--- src/rtl/cu_tree_walker_pkg.sv ---
// ============================================================================
//  Module   : cu_tree_walker_pkg
//  Brief    : Shared constants, depth-base lookup and FSM encoding for the
//             LCU quadtree walker.
//  Revision : 1.0 - initial release
// ============================================================================
`default_nettype none

package cu_tree_walker_pkg;

  localparam int NODE_NUM   = 85;
  localparam int NODE_IDX_W = $clog2(NODE_NUM);
  localparam int MAX_DEPTH  = 3;
  localparam int SPLIT_BIT  = 5;
  localparam int INFO_LSB   = 0;

  typedef enum logic [2:0] {
    ST_IDLE = 3'd0,
    ST_RD   = 3'd1,
    ST_CHK  = 3'd2,
    ST_EMIT = 3'd3,
    ST_ADV  = 3'd4,
    ST_DONE = 3'd5
  } state_t;

  // First node index of each depth in the flattened 85-entry buffer.
  function automatic logic [NODE_IDX_W-1:0] depth_base(input logic [1:0] depth);
    case (depth)
      2'd0:    depth_base = NODE_IDX_W'(0);
      2'd1:    depth_base = NODE_IDX_W'(1);
      2'd2:    depth_base = NODE_IDX_W'(5);
      default: depth_base = NODE_IDX_W'(21);
    endcase
  endfunction

endpackage

`default_nettype wire

--- src/rtl/cu_tree_walker_if.sv ---
// ============================================================================
//  Module   : cu_tree_walker_if
//  Brief    : Control, node-buffer read port and leaf-CU stream of the walker.
//  Revision : 1.0 - initial release
// ============================================================================
`default_nettype none

interface cu_tree_walker_if #(
  parameter int NODE_AW = 10,
  parameter int INFO_W  = 5
) ();

  logic               start_i;
  logic               busy_o;
  logic               done_o;
  logic               ram_ce_o;
  logic               ram_we_o;
  logic [NODE_AW-1:0] ram_addr_o;
  logic [INFO_W:0]    ram_data_i;
  logic               cu_valid_o;
  logic               cu_ready_i;
  logic [1:0]         cu_depth_o;
  logic [2:0]         cu_x_o;
  logic [2:0]         cu_y_o;
  logic [INFO_W-1:0]  cu_info_o;

  modport master (
    input  start_i, ram_data_i, cu_ready_i,
    output busy_o, done_o, ram_ce_o, ram_we_o, ram_addr_o,
    output cu_valid_o, cu_depth_o, cu_x_o, cu_y_o, cu_info_o
  );

  modport slave (
    output start_i, ram_data_i, cu_ready_i,
    input  busy_o, done_o, ram_ce_o, ram_we_o, ram_addr_o,
    input  cu_valid_o, cu_depth_o, cu_x_o, cu_y_o, cu_info_o
  );

endinterface

`default_nettype wire

--- src/rtl/cu_tree_walker_addr.sv ---
// ============================================================================
//  Module   : cu_tree_walker_addr
//  Brief    : Maps (depth, path) to buffer node index and 8x8-unit position.
//  Revision : 1.0 - initial release
// ============================================================================
`default_nettype none

module cu_tree_walker_addr
  import cu_tree_walker_pkg::*;
#(
  parameter int NODE_AW = 10
) (
  input  logic [1:0]         depth,
  input  logic [2:0][1:0]    path,
  output logic [NODE_AW-1:0] node_idx,
  output logic [2:0]         pos_x,
  output logic [2:0]         pos_y
);

  logic [2:0]            w_lvl_en;
  logic [5:0]            w_z;
  logic [NODE_IDX_W-1:0] w_sum;

  // Levels below the current depth are masked so stale path bits never leak.
  always_comb begin
    w_lvl_en = 3'b000;
    w_z      = '0;
    case (depth)
      2'd0: begin end
      2'd1: begin
        w_lvl_en = 3'b001;
        w_z      = {4'b0000, path[0]};
      end
      2'd2: begin
        w_lvl_en = 3'b011;
        w_z      = {2'b00, path[0], path[1]};
      end
      default: begin
        w_lvl_en = 3'b111;
        w_z      = {path[0], path[1], path[2]};
      end
    endcase
    w_sum    = depth_base(depth) + NODE_IDX_W'(w_z);
    node_idx = NODE_AW'(w_sum);
    pos_x    = {path[0][0] & w_lvl_en[0], path[1][0] & w_lvl_en[1], path[2][0] & w_lvl_en[2]};
    pos_y    = {path[0][1] & w_lvl_en[0], path[1][1] & w_lvl_en[1], path[2][1] & w_lvl_en[2]};
  end

endmodule

`default_nettype wire

--- src/rtl/cu_tree_walker.sv ---
// ============================================================================
//  Module   : cu_tree_walker
//  Brief    : Depth-first z-order walk of one 64x64 LCU quadtree, emitting
//             one record per leaf CU on a valid/ready stream.
//  Revision : 1.0 - initial release
// ============================================================================
`default_nettype none

module cu_tree_walker
  import cu_tree_walker_pkg::*;
#(
  parameter int NODE_AW = 10,
  parameter int INFO_W  = 5
) (
  input  logic            clk,
  input  logic            rst,
  cu_tree_walker_if.master bus
);

  state_t             r_state;
  state_t             w_state_nxt;
  logic [1:0]         r_depth;
  logic [1:0]         w_depth_nxt;
  logic [2:0][1:0]    r_path;
  logic [2:0][1:0]    w_path_nxt;
  logic [1:0]         w_lvl;
  logic               w_load;
  logic [NODE_AW-1:0] w_addr_nxt;
  logic [NODE_AW-1:0] r_addr;
  logic [2:0]         w_x;
  logic [2:0]         w_y;
  logic [1:0]         r_cu_depth;
  logic [2:0]         r_cu_x;
  logic [2:0]         r_cu_y;
  logic [INFO_W-1:0]  r_cu_info;

  // Address/position are derived from the next path so the read address can
  // be registered on entry to RD and then held until the next read.
  cu_tree_walker_addr #(
    .NODE_AW (NODE_AW)
  ) u_addr (
    .depth    (w_depth_nxt),
    .path     (w_path_nxt),
    .node_idx (w_addr_nxt),
    .pos_x    (w_x),
    .pos_y    (w_y)
  );

  always_comb begin
    w_state_nxt = r_state;
    w_depth_nxt = r_depth;
    w_path_nxt  = r_path;
    w_load      = 1'b0;
    w_lvl       = r_depth - 2'd1;
    case (r_state)
      ST_IDLE: begin
        if (bus.start_i) begin
          w_depth_nxt = '0;
          w_path_nxt  = '0;
          w_state_nxt = ST_RD;
        end
      end
      ST_RD: w_state_nxt = ST_CHK;
      ST_CHK: begin
        if (bus.ram_data_i[SPLIT_BIT] && (r_depth != 2'(MAX_DEPTH))) begin
          w_depth_nxt         = r_depth + 2'd1;
          w_path_nxt[r_depth] = 2'd0;
          w_state_nxt         = ST_RD;
        end else begin
          w_load      = 1'b1;
          w_state_nxt = ST_EMIT;
        end
      end
      ST_EMIT: begin
        if (bus.cu_ready_i) w_state_nxt = ST_ADV;
      end
      ST_ADV: begin
        if (r_depth == 2'd0) begin
          w_state_nxt = ST_DONE;
        end else if (r_path[w_lvl] != 2'd3) begin
          w_path_nxt[w_lvl] = r_path[w_lvl] + 2'd1;
          w_state_nxt       = ST_RD;
        end else begin
          // Last sibling consumed: pop one level and re-evaluate next cycle.
          w_path_nxt[w_lvl] = 2'd0;
          w_depth_nxt       = r_depth - 2'd1;
        end
      end
      ST_DONE: w_state_nxt = ST_IDLE;
      default: w_state_nxt = ST_IDLE;
    endcase
  end

  always_ff @(posedge clk) begin
    if (rst) begin
      r_state    <= ST_IDLE;
      r_depth    <= '0;
      r_path     <= '0;
      r_addr     <= '0;
      r_cu_depth <= '0;
      r_cu_x     <= '0;
      r_cu_y     <= '0;
      r_cu_info  <= '0;
    end else begin
      r_state <= w_state_nxt;
      r_depth <= w_depth_nxt;
      r_path  <= w_path_nxt;
      if (w_state_nxt == ST_RD) r_addr <= w_addr_nxt;
      if (w_load) begin
        r_cu_depth <= r_depth;
        r_cu_x     <= w_x;
        r_cu_y     <= w_y;
        r_cu_info  <= bus.ram_data_i[INFO_LSB +: INFO_W];
      end
    end
  end

  assign bus.busy_o     = (r_state != ST_IDLE);
  assign bus.done_o     = (r_state == ST_DONE);
  assign bus.ram_ce_o   = (r_state == ST_RD);
  assign bus.ram_we_o   = 1'b0;
  assign bus.ram_addr_o = r_addr;
  assign bus.cu_valid_o = (r_state == ST_EMIT);
  assign bus.cu_depth_o = r_cu_depth;
  assign bus.cu_x_o     = r_cu_x;
  assign bus.cu_y_o     = r_cu_y;
  assign bus.cu_info_o  = r_cu_info;

endmodule

`default_nettype wire

--- src/flat_wrapper.sv ---
// flat-port wrapper written by rule: the top's interface ports become plain ports
module cu_tree_walker_flat import cu_tree_walker_pkg::*;
#(
  parameter int NODE_AW = 10,
  parameter int INFO_W  = 5
)
  (clk, rst, bus_start_i, bus_ram_data_i, bus_cu_ready_i, bus_busy_o, bus_done_o, bus_ram_ce_o, bus_ram_we_o, bus_ram_addr_o, bus_cu_valid_o, bus_cu_depth_o, bus_cu_x_o, bus_cu_y_o, bus_cu_info_o);
  cu_tree_walker_if #(.NODE_AW(NODE_AW), .INFO_W(INFO_W)) bus_i ();
  input  logic clk;
  input  logic rst;
  input wire logic [$bits(bus_i.start_i)-1:0] bus_start_i;
  input wire logic [$bits(bus_i.ram_data_i)-1:0] bus_ram_data_i;
  input wire logic [$bits(bus_i.cu_ready_i)-1:0] bus_cu_ready_i;
  output wire logic [$bits(bus_i.busy_o)-1:0] bus_busy_o;
  output wire logic [$bits(bus_i.done_o)-1:0] bus_done_o;
  output wire logic [$bits(bus_i.ram_ce_o)-1:0] bus_ram_ce_o;
  output wire logic [$bits(bus_i.ram_we_o)-1:0] bus_ram_we_o;
  output wire logic [$bits(bus_i.ram_addr_o)-1:0] bus_ram_addr_o;
  output wire logic [$bits(bus_i.cu_valid_o)-1:0] bus_cu_valid_o;
  output wire logic [$bits(bus_i.cu_depth_o)-1:0] bus_cu_depth_o;
  output wire logic [$bits(bus_i.cu_x_o)-1:0] bus_cu_x_o;
  output wire logic [$bits(bus_i.cu_y_o)-1:0] bus_cu_y_o;
  output wire logic [$bits(bus_i.cu_info_o)-1:0] bus_cu_info_o;
  assign bus_i.start_i = bus_start_i;
  assign bus_i.ram_data_i = bus_ram_data_i;
  assign bus_i.cu_ready_i = bus_cu_ready_i;
  assign bus_busy_o = bus_i.busy_o;
  assign bus_done_o = bus_i.done_o;
  assign bus_ram_ce_o = bus_i.ram_ce_o;
  assign bus_ram_we_o = bus_i.ram_we_o;
  assign bus_ram_addr_o = bus_i.ram_addr_o;
  assign bus_cu_valid_o = bus_i.cu_valid_o;
  assign bus_cu_depth_o = bus_i.cu_depth_o;
  assign bus_cu_x_o = bus_i.cu_x_o;
  assign bus_cu_y_o = bus_i.cu_y_o;
  assign bus_cu_info_o = bus_i.cu_info_o;
  cu_tree_walker #(.NODE_AW(NODE_AW), .INFO_W(INFO_W)) u_core (.clk(clk), .rst(rst), .bus(bus_i));
endmodule
--- config.mk ---
export PLATFORM = ihp-sg13g2
export DESIGN_NAME = cu_tree_walker_flat
export DESIGN_NICKNAME = d
export VERILOG_FILES = /design/src/rtl/cu_tree_walker_pkg.sv /design/src/rtl/cu_tree_walker_if.sv /design/src/rtl/cu_tree_walker_addr.sv /design/src/rtl/cu_tree_walker.sv /design/src/flat_wrapper.sv
export SDC_FILE = /design/constraint.sdc
export NUM_CORES = 1
export LEC_CHECK = 0
export BUFFER_PORTS_ARGS = -buffer_cell sg13g2_buf_2
export CORE_MARGIN = 35
export CORE_UTILIZATION = 58
export DETAILED_ROUTE_END_ITERATION = 12
export PLACE_DENSITY = 0.82
export SYNTH_ARGS = -nofsm -noshare
export SYNTH_HDL_FRONTEND = slang
export SYNTH_HIERARCHICAL = 1
export SYNTH_SLANG_ARGS = --single-unit
--- constraint.sdc ---
create_clock -name clk -period 1.9 [get_ports clk]
set_input_delay 0.285 -clock clk [delete_from_list [all_inputs] [get_ports clk]]
set_output_delay 0.285 -clock clk [all_outputs]
set_load 0.005 [all_outputs]
--- ihp-sg13g2_excerpts/config.mk ---
# From ihp-sg13g2/config.mk (excerpt)
# A value set with ?= is a default, which the design's own settings replace.
export DONT_USE_CELLS += \
sg13g2_lgcp_1 \
sg13g2_sighold \
sg13g2_slgcp_1 \
sg13g2_dfrbp_2
export MIN_ROUTING_LAYER    ?= Metal2
export MAX_ROUTING_LAYER    ?= Metal5
--- ihp-sg13g2_excerpts/tech.lef ---
# From ihp-sg13g2/lef/sg13g2_tech.lef (excerpt)
LAYER Metal1
  TYPE ROUTING ;
  DIRECTION HORIZONTAL ;
  PITCH 0.42 ;
  WIDTH 0.16 ;
END Metal1
LAYER Metal2
  TYPE ROUTING ;
  DIRECTION VERTICAL ;
  PITCH 0.48 ;
  WIDTH 0.20 ;
END Metal2
LAYER Metal3
  TYPE ROUTING ;
  DIRECTION HORIZONTAL ;
  PITCH 0.42 ;
  WIDTH 0.20 ;
END Metal3
LAYER Metal4
  TYPE ROUTING ;
  DIRECTION VERTICAL ;
  PITCH 0.48 ;
  WIDTH 0.20 ;
END Metal4
LAYER Metal5
  TYPE ROUTING ;
  DIRECTION HORIZONTAL ;
  PITCH 0.42 ;
  WIDTH 0.20 ;
END Metal5
# From ihp-sg13g2/lef/sg13g2_stdcell.lef (excerpt)
SITE CoreSite
  CLASS CORE ;
  SIZE 0.48 BY 3.78 ;
END CoreSite
--- ihp-sg13g2_excerpts/setRC.tcl ---
# From ihp-sg13g2/setRC.tcl (excerpt)
# kohm/um and pF/um, for estimates until the routed wires are extracted.
set_layer_rc -layer Metal2 -resistance 2.53519E-03 -capacitance 1.69121E-04
set_layer_rc -layer Metal3 -resistance 1.54329E-03 -capacitance 1.82832E-04
set_layer_rc -layer Metal4 -resistance 6.31424E-04 -capacitance 1.66454E-04
set_layer_rc -layer Metal5 -resistance 6.84051E-04 -capacitance 8.57431E-05
set_wire_rc -signal -resistance 2.07259E-03 -capacitance 1.73072E-04
set_wire_rc -clock -resistance 2.48603E-03 -capacitance 1.44812E-04
--- ihp-sg13g2_excerpts/cells.lib ---
/* An excerpt, not the whole library; the values are those that the flow read. Cells: for some kinds
   of gate, the type with the most instances after synthesis of run 1. Some cells of the worst setup
   path after synthesis of run 1 are included. Some of that path's arcs have their delay table, with
   only the index points near the path's slews and loads. Of an arc's conditions, only those that
   set its delay on the path are kept. The other tables are samples, cut to their first index
   points. Everything else is left out. */
/* ihp-sg13g2/lib/sg13g2_stdcell_typ_1p20V_25C.lib */
library (sg13g2_stdcell_typ_1p20V_25C) {
  delay_model : table_lookup;
  capacitive_load_unit (1,pf);
  leakage_power_unit : "1pW";
  time_unit : "1ns";
  voltage_unit : "1V";
  nom_temperature : 25;
  nom_voltage : 1.2;
  operating_conditions (sg13g2_stdcell_typ_1p20V_25C) {
    process : 1;
    temperature : 25;
    voltage : 1.2;
  }
  lu_table_template (TIMING_DELAY_7x7ds1) {
    variable_1 : input_net_transition;
    variable_2 : total_output_net_capacitance;
  }
  power_lut_template (passive_POWER_7x1ds1) {
    variable_1 : input_transition_time;
  }
  cell (sg13g2_a21o_1) {
    area : 12.7008;
    pin (X) {
      direction : "output";
      function : "((A1*A2)+B1)";
      max_capacitance : 0.3;
      timing () {
        related_pin : "A1";
        timing_sense : positive_unate;
        timing_type : combinational;
        when : "!B1";
        cell_fall (TIMING_DELAY_7x7ds1) {
          index_1 ("0.0186, 0.0966, 0.174");
          index_2 ("0.001, 0.0234, 0.039");
          values ( \
            "0.0920313, 0.15567, 0.191379", \
            "0.121914, 0.18623, 0.222115", \
            "0.142003, 0.208081, 0.244239" \
          );
        }
      }
    }
    pin (A1) {
      direction : "input";
      capacitance : 0.00271758;
    }
    pin (A2) {
      direction : "input";
      capacitance : 0.00280734;
    }
    pin (B1) {
      direction : "input";
      capacitance : 0.00263163;
    }
  }
  cell (sg13g2_a21oi_1) {
    area : 9.072;
    cell_leakage_power : 114.477;
    pin (Y) {
      direction : "output";
      function : "!((A1*A2)+B1)";
      max_capacitance : 0.3;
    }
    pin (A1) {
      direction : "input";
      capacitance : 0.00301392;
    }
    pin (A2) {
      direction : "input";
      capacitance : 0.00304949;
    }
    pin (B1) {
      direction : "input";
      capacitance : 0.00287829;
    }
  }
  cell (sg13g2_and2_1) {
    area : 9.072;
    pin (X) {
      direction : "output";
      function : "(A*B)";
      max_capacitance : 0.3;
      timing () {
        related_pin : "B";
        timing_sense : positive_unate;
        timing_type : combinational;
        cell_fall (TIMING_DELAY_7x7ds1) {
          index_1 ("0.0186, 0.0966, 0.174");
          index_2 ("0.001, 0.0234");
          values ( \
            "0.0614448, 0.117965", \
            "0.0973659, 0.155017", \
            "0.120862, 0.179861" \
          );
        }
      }
    }
    pin (A) {
      direction : "input";
      capacitance : 0.00254256;
    }
    pin (B) {
      direction : "input";
      capacitance : 0.00253612;
    }
  }
  cell (sg13g2_dfrbpq_1) {
    area : 48.9888;
    cell_leakage_power : 510.516;
    pin (Q) {
      direction : "output";
      function : "IQ";
      max_capacitance : 0.3;
      timing () {
        related_pin : "CLK";
        timing_sense : non_unate;
        timing_type : rising_edge;
        cell_rise (TIMING_DELAY_7x7ds1) {
          index_1 ("0.0186, 0.0966");
          index_2 ("0.001, 0.0234");
          values ( \
            "0.156312, 0.221556", \
            "0.193883, 0.259702" \
          );
        }
      }
    }
    pin (CLK) {
      direction : "input";
      capacitance : 0.00276968;
      internal_power () {
        rise_power (passive_POWER_7x1ds1) {
          index_1 ("0.0186, 0.0966, 0.174");
          values ( \
            "0.0110468, 0.0106605, 0.0106869" \
          );
        }
      }
    }
    pin (D) {
      direction : "input";
      capacitance : 0.00141962;
    }
    pin (RESET_B) {
      direction : "input";
      capacitance : 0.00508666;
    }
    ff (IQ,IQN) {
      clear : "RESET_B'";
      clocked_on : "CLK";
      next_state : "D";
    }
  }
  cell (sg13g2_nand2_1) {
    area : 7.2576;
    cell_leakage_power : 81.2456;
    pin (Y) {
      direction : "output";
      function : "!(A*B)";
      max_capacitance : 0.3;
    }
    pin (A) {
      direction : "input";
      capacitance : 0.00288593;
    }
    pin (B) {
      direction : "input";
      capacitance : 0.00297812;
    }
  }
  cell (sg13g2_nor2b_1) {
    area : 9.072;
    cell_leakage_power : 130.258;
    pin (Y) {
      direction : "output";
      function : "!(A+!B_N)";
      max_capacitance : 0.3;
      timing () {
        related_pin : "B_N";
        timing_sense : positive_unate;
        timing_type : combinational;
        cell_fall (TIMING_DELAY_7x7ds1) {
          index_1 ("0.0186, 0.0966");
          index_2 ("0.001, 0.0234");
          values ( \
            "0.0589287, 0.112919", \
            "0.0923238, 0.147495" \
          );
        }
      }
    }
    pin (A) {
      direction : "input";
      capacitance : 0.00292348;
    }
    pin (B_N) {
      direction : "input";
      capacitance : 0.00226593;
    }
  }
  cell (sg13g2_o21ai_1) {
    area : 9.072;
    pin (Y) {
      direction : "output";
      function : "!((A1+A2)*B1)";
      max_capacitance : 0.3;
      timing () {
        related_pin : "A1";
        timing_sense : negative_unate;
        timing_type : combinational;
        cell_rise (TIMING_DELAY_7x7ds1) {
          index_1 ("0.0186, 0.0966");
          index_2 ("0.001, 0.0234, 0.039");
          values ( \
            "0.0668415, 0.223627, 0.330984", \
            "0.0953483, 0.256032, 0.363672" \
          );
        }
      }
    }
    pin (A1) {
      direction : "input";
      capacitance : 0.00337155;
    }
    pin (A2) {
      direction : "input";
      capacitance : 0.0033406;
    }
    pin (B1) {
      direction : "input";
      capacitance : 0.00320963;
    }
  }
}
The excerpt's cells in the synthesized netlist of run 1
{ "synth_cells_by_type": {"columns": ["cell", "count", "area_um2"], "rows": [
  ["nand2_1", 49, 355.6],
  ["dfrbpq_1", 34, 1665.6],
  ["a21oi_1", 32, 290.3],
  ["nor2b_1", 26, 235.9],
  ["o21ai_1", 16, 145.2],
  ["and2_1", 11, 99.8],
  ["a21o_1", 3, 38.1],
  ["other types (22)", 103, 1099.3],
  ["total", 274, 3929.8]
]} }

Slew, load and delay along the worst setup path after synthesis of run 1
No wires, ideal clock.
{ "synth_launch": {"kind": "register -> register", "launch_clk_at_ns": 0.0000} }
{ "synth_path_arcs": {"columns": ["cell", "pins", "edge_in_out", "input_transition_ns", "fanout", "load_cap_pF", "arc_delay_ns"], "rows": [
  ["dfrbpq_1", "CLK -> Q", "rise -> rise", 0.0000, 1, 0.0087, 0.1698],
  ["buf_8", "A -> X", "rise -> rise", 0.0467, 10, 0.0335, 0.0823],
  ["mux2_2", "S -> X", "rise -> fall", 0.0312, 1, 0.0029, 0.1686],
  ["a22oi_1", "B1 -> Y", "fall -> rise", 0.0366, 4, 0.0147, 0.1458],
  ["nor3_1", "C -> Y", "rise -> fall", 0.1620, 4, 0.0126, 0.1047],
  ["o21ai_1", "A1 -> Y", "fall -> rise", 0.0781, 2, 0.0046, 0.1142],
  ["nor2b_1", "B_N -> Y", "rise -> rise", 0.0859, 1, 0.0087, 0.1461],
  ["buf_8", "A -> X", "rise -> rise", 0.0947, 8, 0.0310, 0.1046],
  ["nand3_1", "A -> Y", "rise -> fall", 0.0321, 2, 0.0056, 0.0770],
  ["a21o_1", "A1 -> X", "fall -> fall", 0.0764, 3, 0.0109, 0.1426],
  ["xnor2_1", "B -> Y", "fall -> fall", 0.0510, 1, 0.0025, 0.0913],
  ["and2_1", "B -> X", "fall -> fall", 0.0439, 1, 0.0022, 0.0763],
  ["nor2b_1", "B_N -> Y", "fall -> fall", 0.0196, 1, 0.0028, 0.0638],
  ["mux2_1", "A1 -> X", "fall -> fall", 0.0362, 1, 0.0014, 0.1056]
]} }
{ "synth_capture": {"arrival_ns": 1.5928, "t_required_ns": 1.7782, "slack_ns": 0.1854} }

==> flow_summary_export.csv, run 1 <==
group,metric,value,unit
status,status,"complete, no violations",
worst_hold_path,min_path_cells,3,
worst_hold_path,hp-start,"bus_ram_data_i[4]",
yosys,ys_seq_elements,34,
drt,wl_metal4,465,µm
clock_tree,cts_hold_buf,0,
finish,nets,394,
grt,grt-ovfl-total,0,
yosys,synth_seq_area_share,0.4238,
power,clkPwrFrac,0.240,
timing,drv_slew,0,
yosys,netlist_area,3930,µm²
yosys,synth_commonest_cells,"nand2_1 (49), dfrbpq_1 (34), a21oi_1 (32), nor2b_1 (26)",
finish,final_area,4953,µm²
critical_path,r2r-start,"u_core/r_depth[1]",
critical_path,cp.required,2010,ps
timing,final.setup_skew,3.883,ps
timing,fmax,526.7,MHz
yosys,synth.distinct_cells,29,
floorplan,initial_utilization,0.6032,
clock_tree,clockRootBuffer,"buf_4",
grt,track_usage,0.04686,
drt,route.vias.total,2160,
timing,hold_viol,0,
critical_path,critPathLaunchType,"flip-flop",
timing,hold_ws,228.9,ps
critical_path,r2r_slack,1,ps
drt,wl_metal3,3.691,mm
finish,area_growth,26.04,%
drt,route.layer.metal2.wl,4.479,mm
grt,grt_pass1_wl,12.70,mm
yosys,synthFlopType,"dfrbpq_1",
finish,drive_gt1_frac,0.1985,
grt,grt_max_degree,9,
timing,drv_fanout,0,
clock_tree,cts_num_sinks,34,
drt,drt_wl_total,8.636,mm
clock_tree,clk_latency,230,ps
timing,final.min_clock_period,1899,ps
clock_tree,cts_max_level,3,
yosys,synth.top_cell.area_share,0.4238,
floorplan,num_rows,21,
placement,place_area,4552,µm²
power,p_per_area,299.7,nW/µm²
placement,dpl.hpwl,6.497,mm
clock_tree,numCtsBuffers,9,
drt,route.detailed.drc,0,
yosys,yosys.area.top_type,"dfrbpq_1",
yosys,syn_inst,274,
timing,finalCritPeriodShare,0.9993,
flow_run,cap_violations,0,
power,p_sw,255.7,µW
clock_tree,path_clk_slew,40,ps
power,vdd_drop_max,2.385,mV
timing,setup_viol,0,
critical_path,path_class,"flip-flop to flip-flop",
critical_path,crit_path_end_kind,"flip-flop",
drt,viasPerCell,5.567,
power,swShare,0.1723,
floorplan,core-area,6516,µm²
yosys,netlist_top_cells_area,"dfrbpq_1 (42%), nand2_1 (9.0%), a21oi_1 (7.4%)",
grt,grt_pass1_vias,2062,
finish,instances_no_fill,388,
critical_path,reg2regPathDepth,13,
timing,rsz0062_at_grt,"yes",
finish,utilization,0.7602,
timing,fin_tns_setup,0,ps
worst_hold_path,hold_class,"input pin to flip-flop",
yosys,synth_most_common_cell,"nand2_1",
floorplan,ioPinCount,38,
power,p_leak,122.2,nW
critical_path,cp.arrival,2010,ps
drt,first_pass_iters,4,
floorplan,dieArea,23200,µm²
yosys,synth.avg_cell_area,14.34,µm²
finish,nFillCells,315,
critical_path,reg2reg_to,"u_core/bus.ram_addr_o[2]",
placement,portBuffers,36,
power,intPower,1.229,mW
clock_tree,clock_tree.buffer_depth,2,
floorplan,die_x,152.3,µm
timing,worstMarginPinSlew,275.8,ps
drt,wl_per_cell,22.26,µm
floorplan,die_h,152.3,µm
drt,ant_nets,0,
floorplan,tap_cells,0,
power,comb_power_share,0.091,
finish,antenna_cells,0,
placement,gp_congestion,0.5166,
placement,placed_cells,357,
grt,antenna_found_initial,0,
timing,slew_headroom,0.8900,
clock_tree,cts_tree,"built",
yosys,yosysWarnings,5,
worst_hold_path,worst_hold_path.endpoint,"u_core/bus.cu_info_o[4]",
critical_path,worstPathMaxFanout,8,
drt,drt_iter0_drc,197,
power,p_seq_frac,0.669,
[cell usage in the layout, fill, tap and decap left out]
master    count
buf_2        42
nand2_1      42
buf_1        39
tiehi        34
dfrbpq_1     30
a21oi_1      28
nor2b_1      23
o21ai_1      16
inv_1        14
nor2_1       14
mux2_1       12
and2_1       11
buf_4        10
nand3_1      10
nand2_2       7
nand3b_1      6
a22oi_1       5
nand2b_1      5
nor3_1        5
a21oi_2       4
tielo         4
dfrbpq_2      4
a21o_1        3
nor2b_2       3
buf_8         3
mux2_2        2
xnor2_1       2
nand4_1       2
nor3_2        1
nor2_2        1
xor2_1        1
nor4_1        1
a221oi_1      1
or4_1         1
or2_1         1
or3_1         1
[flip-flops by register name, indices dropped and copies added, names as in the netlist]
register,cells
u_core/r_path,6
u_core/bus.cu_x_o,3
u_core/bus.cu_depth_o,2
u_core/bus.ram_addr_o,10
u_core/r_state,3
u_core/r_depth,2
u_core/bus.cu_info_o,5
u_core/bus.cu_y_o,3
[power by group through the flow]
stage	clock network, mW	registers, mW	logic [mW]
CTS	0.366	0.991	0.128
floorplan	0	0.999	0.0967
global route	0.396	0.992	0.149
finish	0.356	0.993	0.135
detailed placement	0	1.00	0.127
global placement	0	1.00	0.125
[critical path, stage by stage (launching register included)]
cell	delay, ps
dfrbpq_2	220
mux2_1	170
a22oi_1	130
nor3_2	90
o21ai_1	150
nor2b_2	200
buf_4	150
buf_1	90
nand2_1	70
nand2_1	60
nand4_1	160
nand3_1	90
nor2b_2	110
mux2_1	100
[how the worst max path moves through the flow]
stage	from	end	depth (start not counted)
floorplan	u_core/r_depth[1]	u_core/bus.ram_addr_o[5]	13
global placement	bus_ram_data_i[5]	u_core/bus.ram_addr_o[3]	12
detailed placement	bus_ram_data_i[5]	u_core/bus.ram_addr_o[5]	12
CTS	u_core/r_depth[1]	u_core/bus.ram_addr_o[5]	12
global route	u_core/r_depth[1]	u_core/bus.ram_addr_o[2]	13
finish	u_core/r_depth[1]	u_core/bus.ram_addr_o[2]	13
[what timing repair did]
action	4_1_cts	5_1_grt
setup endpoints to repair	2	9
endpoints found under the hold margin	0	0
pin swaps	0	15
gates resized for setup	1	27
setup buffers	0	16
[area by class of cell]
class,instances,area [µm²],area share
Clock buffer,9,130.6,0.02637
Inverter,8,43.55,0.008791
Clock inverter,6,32.66,0.006593
Multi-Input combinational cell,208,2048,0.4136
Tie cell,38,275.8,0.05568
Sequential cell,34,1673,0.3377
Timing Repair Buffer,85,749.3,0.1513
[per-stage QoR]
| stage | power, mW | setup slack [ps] |
|---|---|---|
| finish | 1.484 | 1.361 |
| global route | 1.537 | -73.41 |
| CTS | 1.485 | 4.840 |
| detailed placement | 1.129 | -14.67 |
| global placement | 1.127 | 69.82 |
| floorplan | 1.096 | 185.4 |
[metal layers]
layer | global-route usage | share of wire
Metal2 | 0.1144 | 0.52
Metal3 | 0.07684 | 0.43
Metal4 | 0 | 0.054
Metal5 | 0 | 0
[logic make-up after synthesis]
group / Yosys count / synth area share
AND/OR/NAND/NOR: 134 / 0.2890
buffers and inverters: 29 / 0.06695
multiplexers: 14 / 0.06556
flip-flops: 34 / 0.4238
other: 3 / 0.005540
XOR/XNOR: 3 / 0.01108
AO/OA/AOI/OAI: 57 / 0.1380
Power figures use the tool's default switching activity.
==> inputs of run 2 (changes only) <==
CAP_MARGIN = 20   (was not set)
CORE_UTILIZATION = 30   (was 58)
PLACE_DENSITY = not set   (was 0.82)
==> run 2 against run 1 <==
Global-route usage is 1.4 points lower; critical path type unchanged; clock skew is 3.2 ps higher; utilization is 37 points lower; largest cell class unchanged.
==> flow_summary_export.csv, run 2 (synthesis gave the netlist of run 1 again) <==
group,metric,value,unit
timing,drv_fanout,0,
power,vdd_drop_max,3.438,mV
placement,place_ws,16.10,ps
finish,antenna_cells,0,
finish,final_cell_mix,"buf_2 (45), nand2_1 (43), buf_1 (38)",
grt,grt_pass1_wl,12.66,mm
floorplan,core-area,12520,µm²
floorplan,initial_utilization,0.3138,
critical_path,crit_path_end_kind,"flip-flop",
timing,setup_viol,0,
power,p_per_area,304.9,nW/µm²
critical_path,critPathLaunchType,"flip-flop",
placement,placed_cells,359,
timing,rsz0062_at_grt,"yes",
critical_path,r2r_slack,70,ps
power,clkPwrFrac,0.245,
floorplan,tap_cells,0,
finish,utilization,0.3886,
drt,first_pass_iters,4,
clock_tree,cts_num_sinks,34,
drt,drt_iter0_drc,73,
drt,route.vias.total,2056,
floorplan,die_h,184.5,µm
grt,antenna_found_initial,0,
power,p_seq_frac,0.667,
timing,hold_viol,0,
power,finalPower,1.484,mW
critical_path,r2r-start,"u_core/r_depth[1]",
power,intPower,1.225,mW
clock_tree,cts_tree,"built",
power,p_leak,488.6,nW
clock_tree,cts_max_level,3,
grt,grt_pass1_vias,2083,
placement,gp_congestion,0.4997,
timing,worstMarginPinSlew,222.7,ps
power,p_sw,257.6,µW
grt,grt_max_degree,9,
critical_path,cp.required,2010,ps
placement,dpl.hpwl,6.775,mm
floorplan,num_rows,29,
critical_path,reg2regPathDepth,12,
finish,nets,392,
drt,viasPerCell,5.326,
power,comb_power_share,0.089,
critical_path,critPathCapture,"u_core/bus.ram_addr_o[5]",
critical_path,cp-startpoint,"u_core/r_depth[1]",
flow_run,cap_violations,0,
timing,finalCritPeriodShare,0.9607,
finish,area_growth,23.82,%
clock_tree,numCtsBuffers,9,
finish,largest_register_ffs,10,
timing,fmax,547.8,MHz
critical_path,reg2reg_to,"u_core/bus.ram_addr_o[5]",
floorplan,die_x,184.5,µm
grt,track_usage,0.03312,
clock_tree,clockRootBuffer,"buf_4",
timing,final.setup_skew,7.057,ps
clock_tree,clock_tree.buffer_depth,2,
drt,ant_nets,0,
timing,fin_tns_setup,0,ps
timing,final.min_clock_period,1825,ps
finish,drive_gt1_frac,0.1813,
clock_tree,cts_hold_buf,0,
floorplan,dieArea,34020,µm²
timing,fin_ws,74.64,ps
critical_path,cp.arrival,1940,ps
power,swShare,0.1737,
timing,drv_slew,0,
floorplan,ioPinCount,38,
clock_tree,path_clk_slew,40,ps
grt,grt-ovfl-total,0,
clock_tree,clk_latency,230,ps
status,status,"complete, no violations",
worst_hold_path,hold_class,"input pin to flip-flop",
timing,slew_headroom,0.9112,
drt,route.detailed.drc,0,
placement,portBuffers,36,
finish,nFillCells,844,
finish,instances_no_fill,386,
drt,wl_per_cell,21.94,µm
critical_path,path_class,"flip-flop to flip-flop",
finish,final_common_cell,"buf_2",
critical_path,worstPathMaxFanout,5,
drt,drt_wl_total,8.467,mm
[run 2: routing by layer]
layer	global-route usage	up-vias	routed length (µm)
Metal1	-	1121	-
Metal2	0.08050	905	4553
Metal3	0.05458	30	3758
Metal4	0	0	156
Metal5	0	-	0
[run 2: power groups by stage]
stage	sequential (mW)	clock, mW	combinational (mW)
6_report	0.989	0.363	0.131
5_1_grt	0.989	0.411	0.147
4_1_cts	0.988	0.380	0.129
3_5_place_dp	1.00	0	0.129
3_3_place_gp	1.00	0	0.130
2_1_floorplan	0.999	0	0.0967
[run 2: worst max-delay path: stages, from the launching register on]
cell	delay, ps
dfrbpq_2	210
mux2_1	170
a22oi_1	150
buf_2	140
xor2_1	160
nand3_1	170
nand2_2	80
nand3_1	110
a21o_1	170
xnor2_1	80
and2_1	100
nor2b_1	90
mux2_1	100
[run 2: how the worst min path moves through the flow]
| stage | from | end | depth (start not counted) |
|---|---|---|---|
| 6_report | bus_ram_data_i[1] | u_core/bus.cu_info_o[1] | 3 |
| 5_1_grt | bus_ram_data_i[3] | u_core/bus.cu_info_o[3] | 3 |
| 4_1_cts | bus_ram_data_i[2] | u_core/bus.cu_info_o[2] | 3 |
| 3_5_place_dp | u_core/bus.cu_info_o[0] | u_core/bus.cu_info_o[0] | 2 |
| 3_3_place_gp | u_core/bus.cu_info_o[4] | u_core/bus.cu_info_o[4] | 2 |
| 2_1_floorplan | u_core/bus.cu_info_o[0] | u_core/bus.cu_info_o[0] | 2 |
[run 2: timing repair]
action,in CTS,in global routing
gates resized for setup,0,19
setup endpoints to repair,0,7
setup buffers,0,12
[run 2: layout make-up]
cell class	count	area [µm²]	share of cell area
multi-input combinational	208	2030	0.4172
sequential	34	1669	0.3430
timing repair buffer	83	684.0	0.1406
tie	38	275.8	0.05667
clock buffer	9	130.6	0.02685
inverter	8	43.55	0.008949
clock inverter	6	32.66	0.006711
[run 2: through the flow]
stage	cell area (µm²)	hold slack (ps)
2_1_floorplan	4184	285.3
3_3_place_gp	4551	286.6
3_5_place_dp	4551	293.0
4_1_cts	4714	214.7
5_1_grt	4866	214.1
6_report	4866	230.2
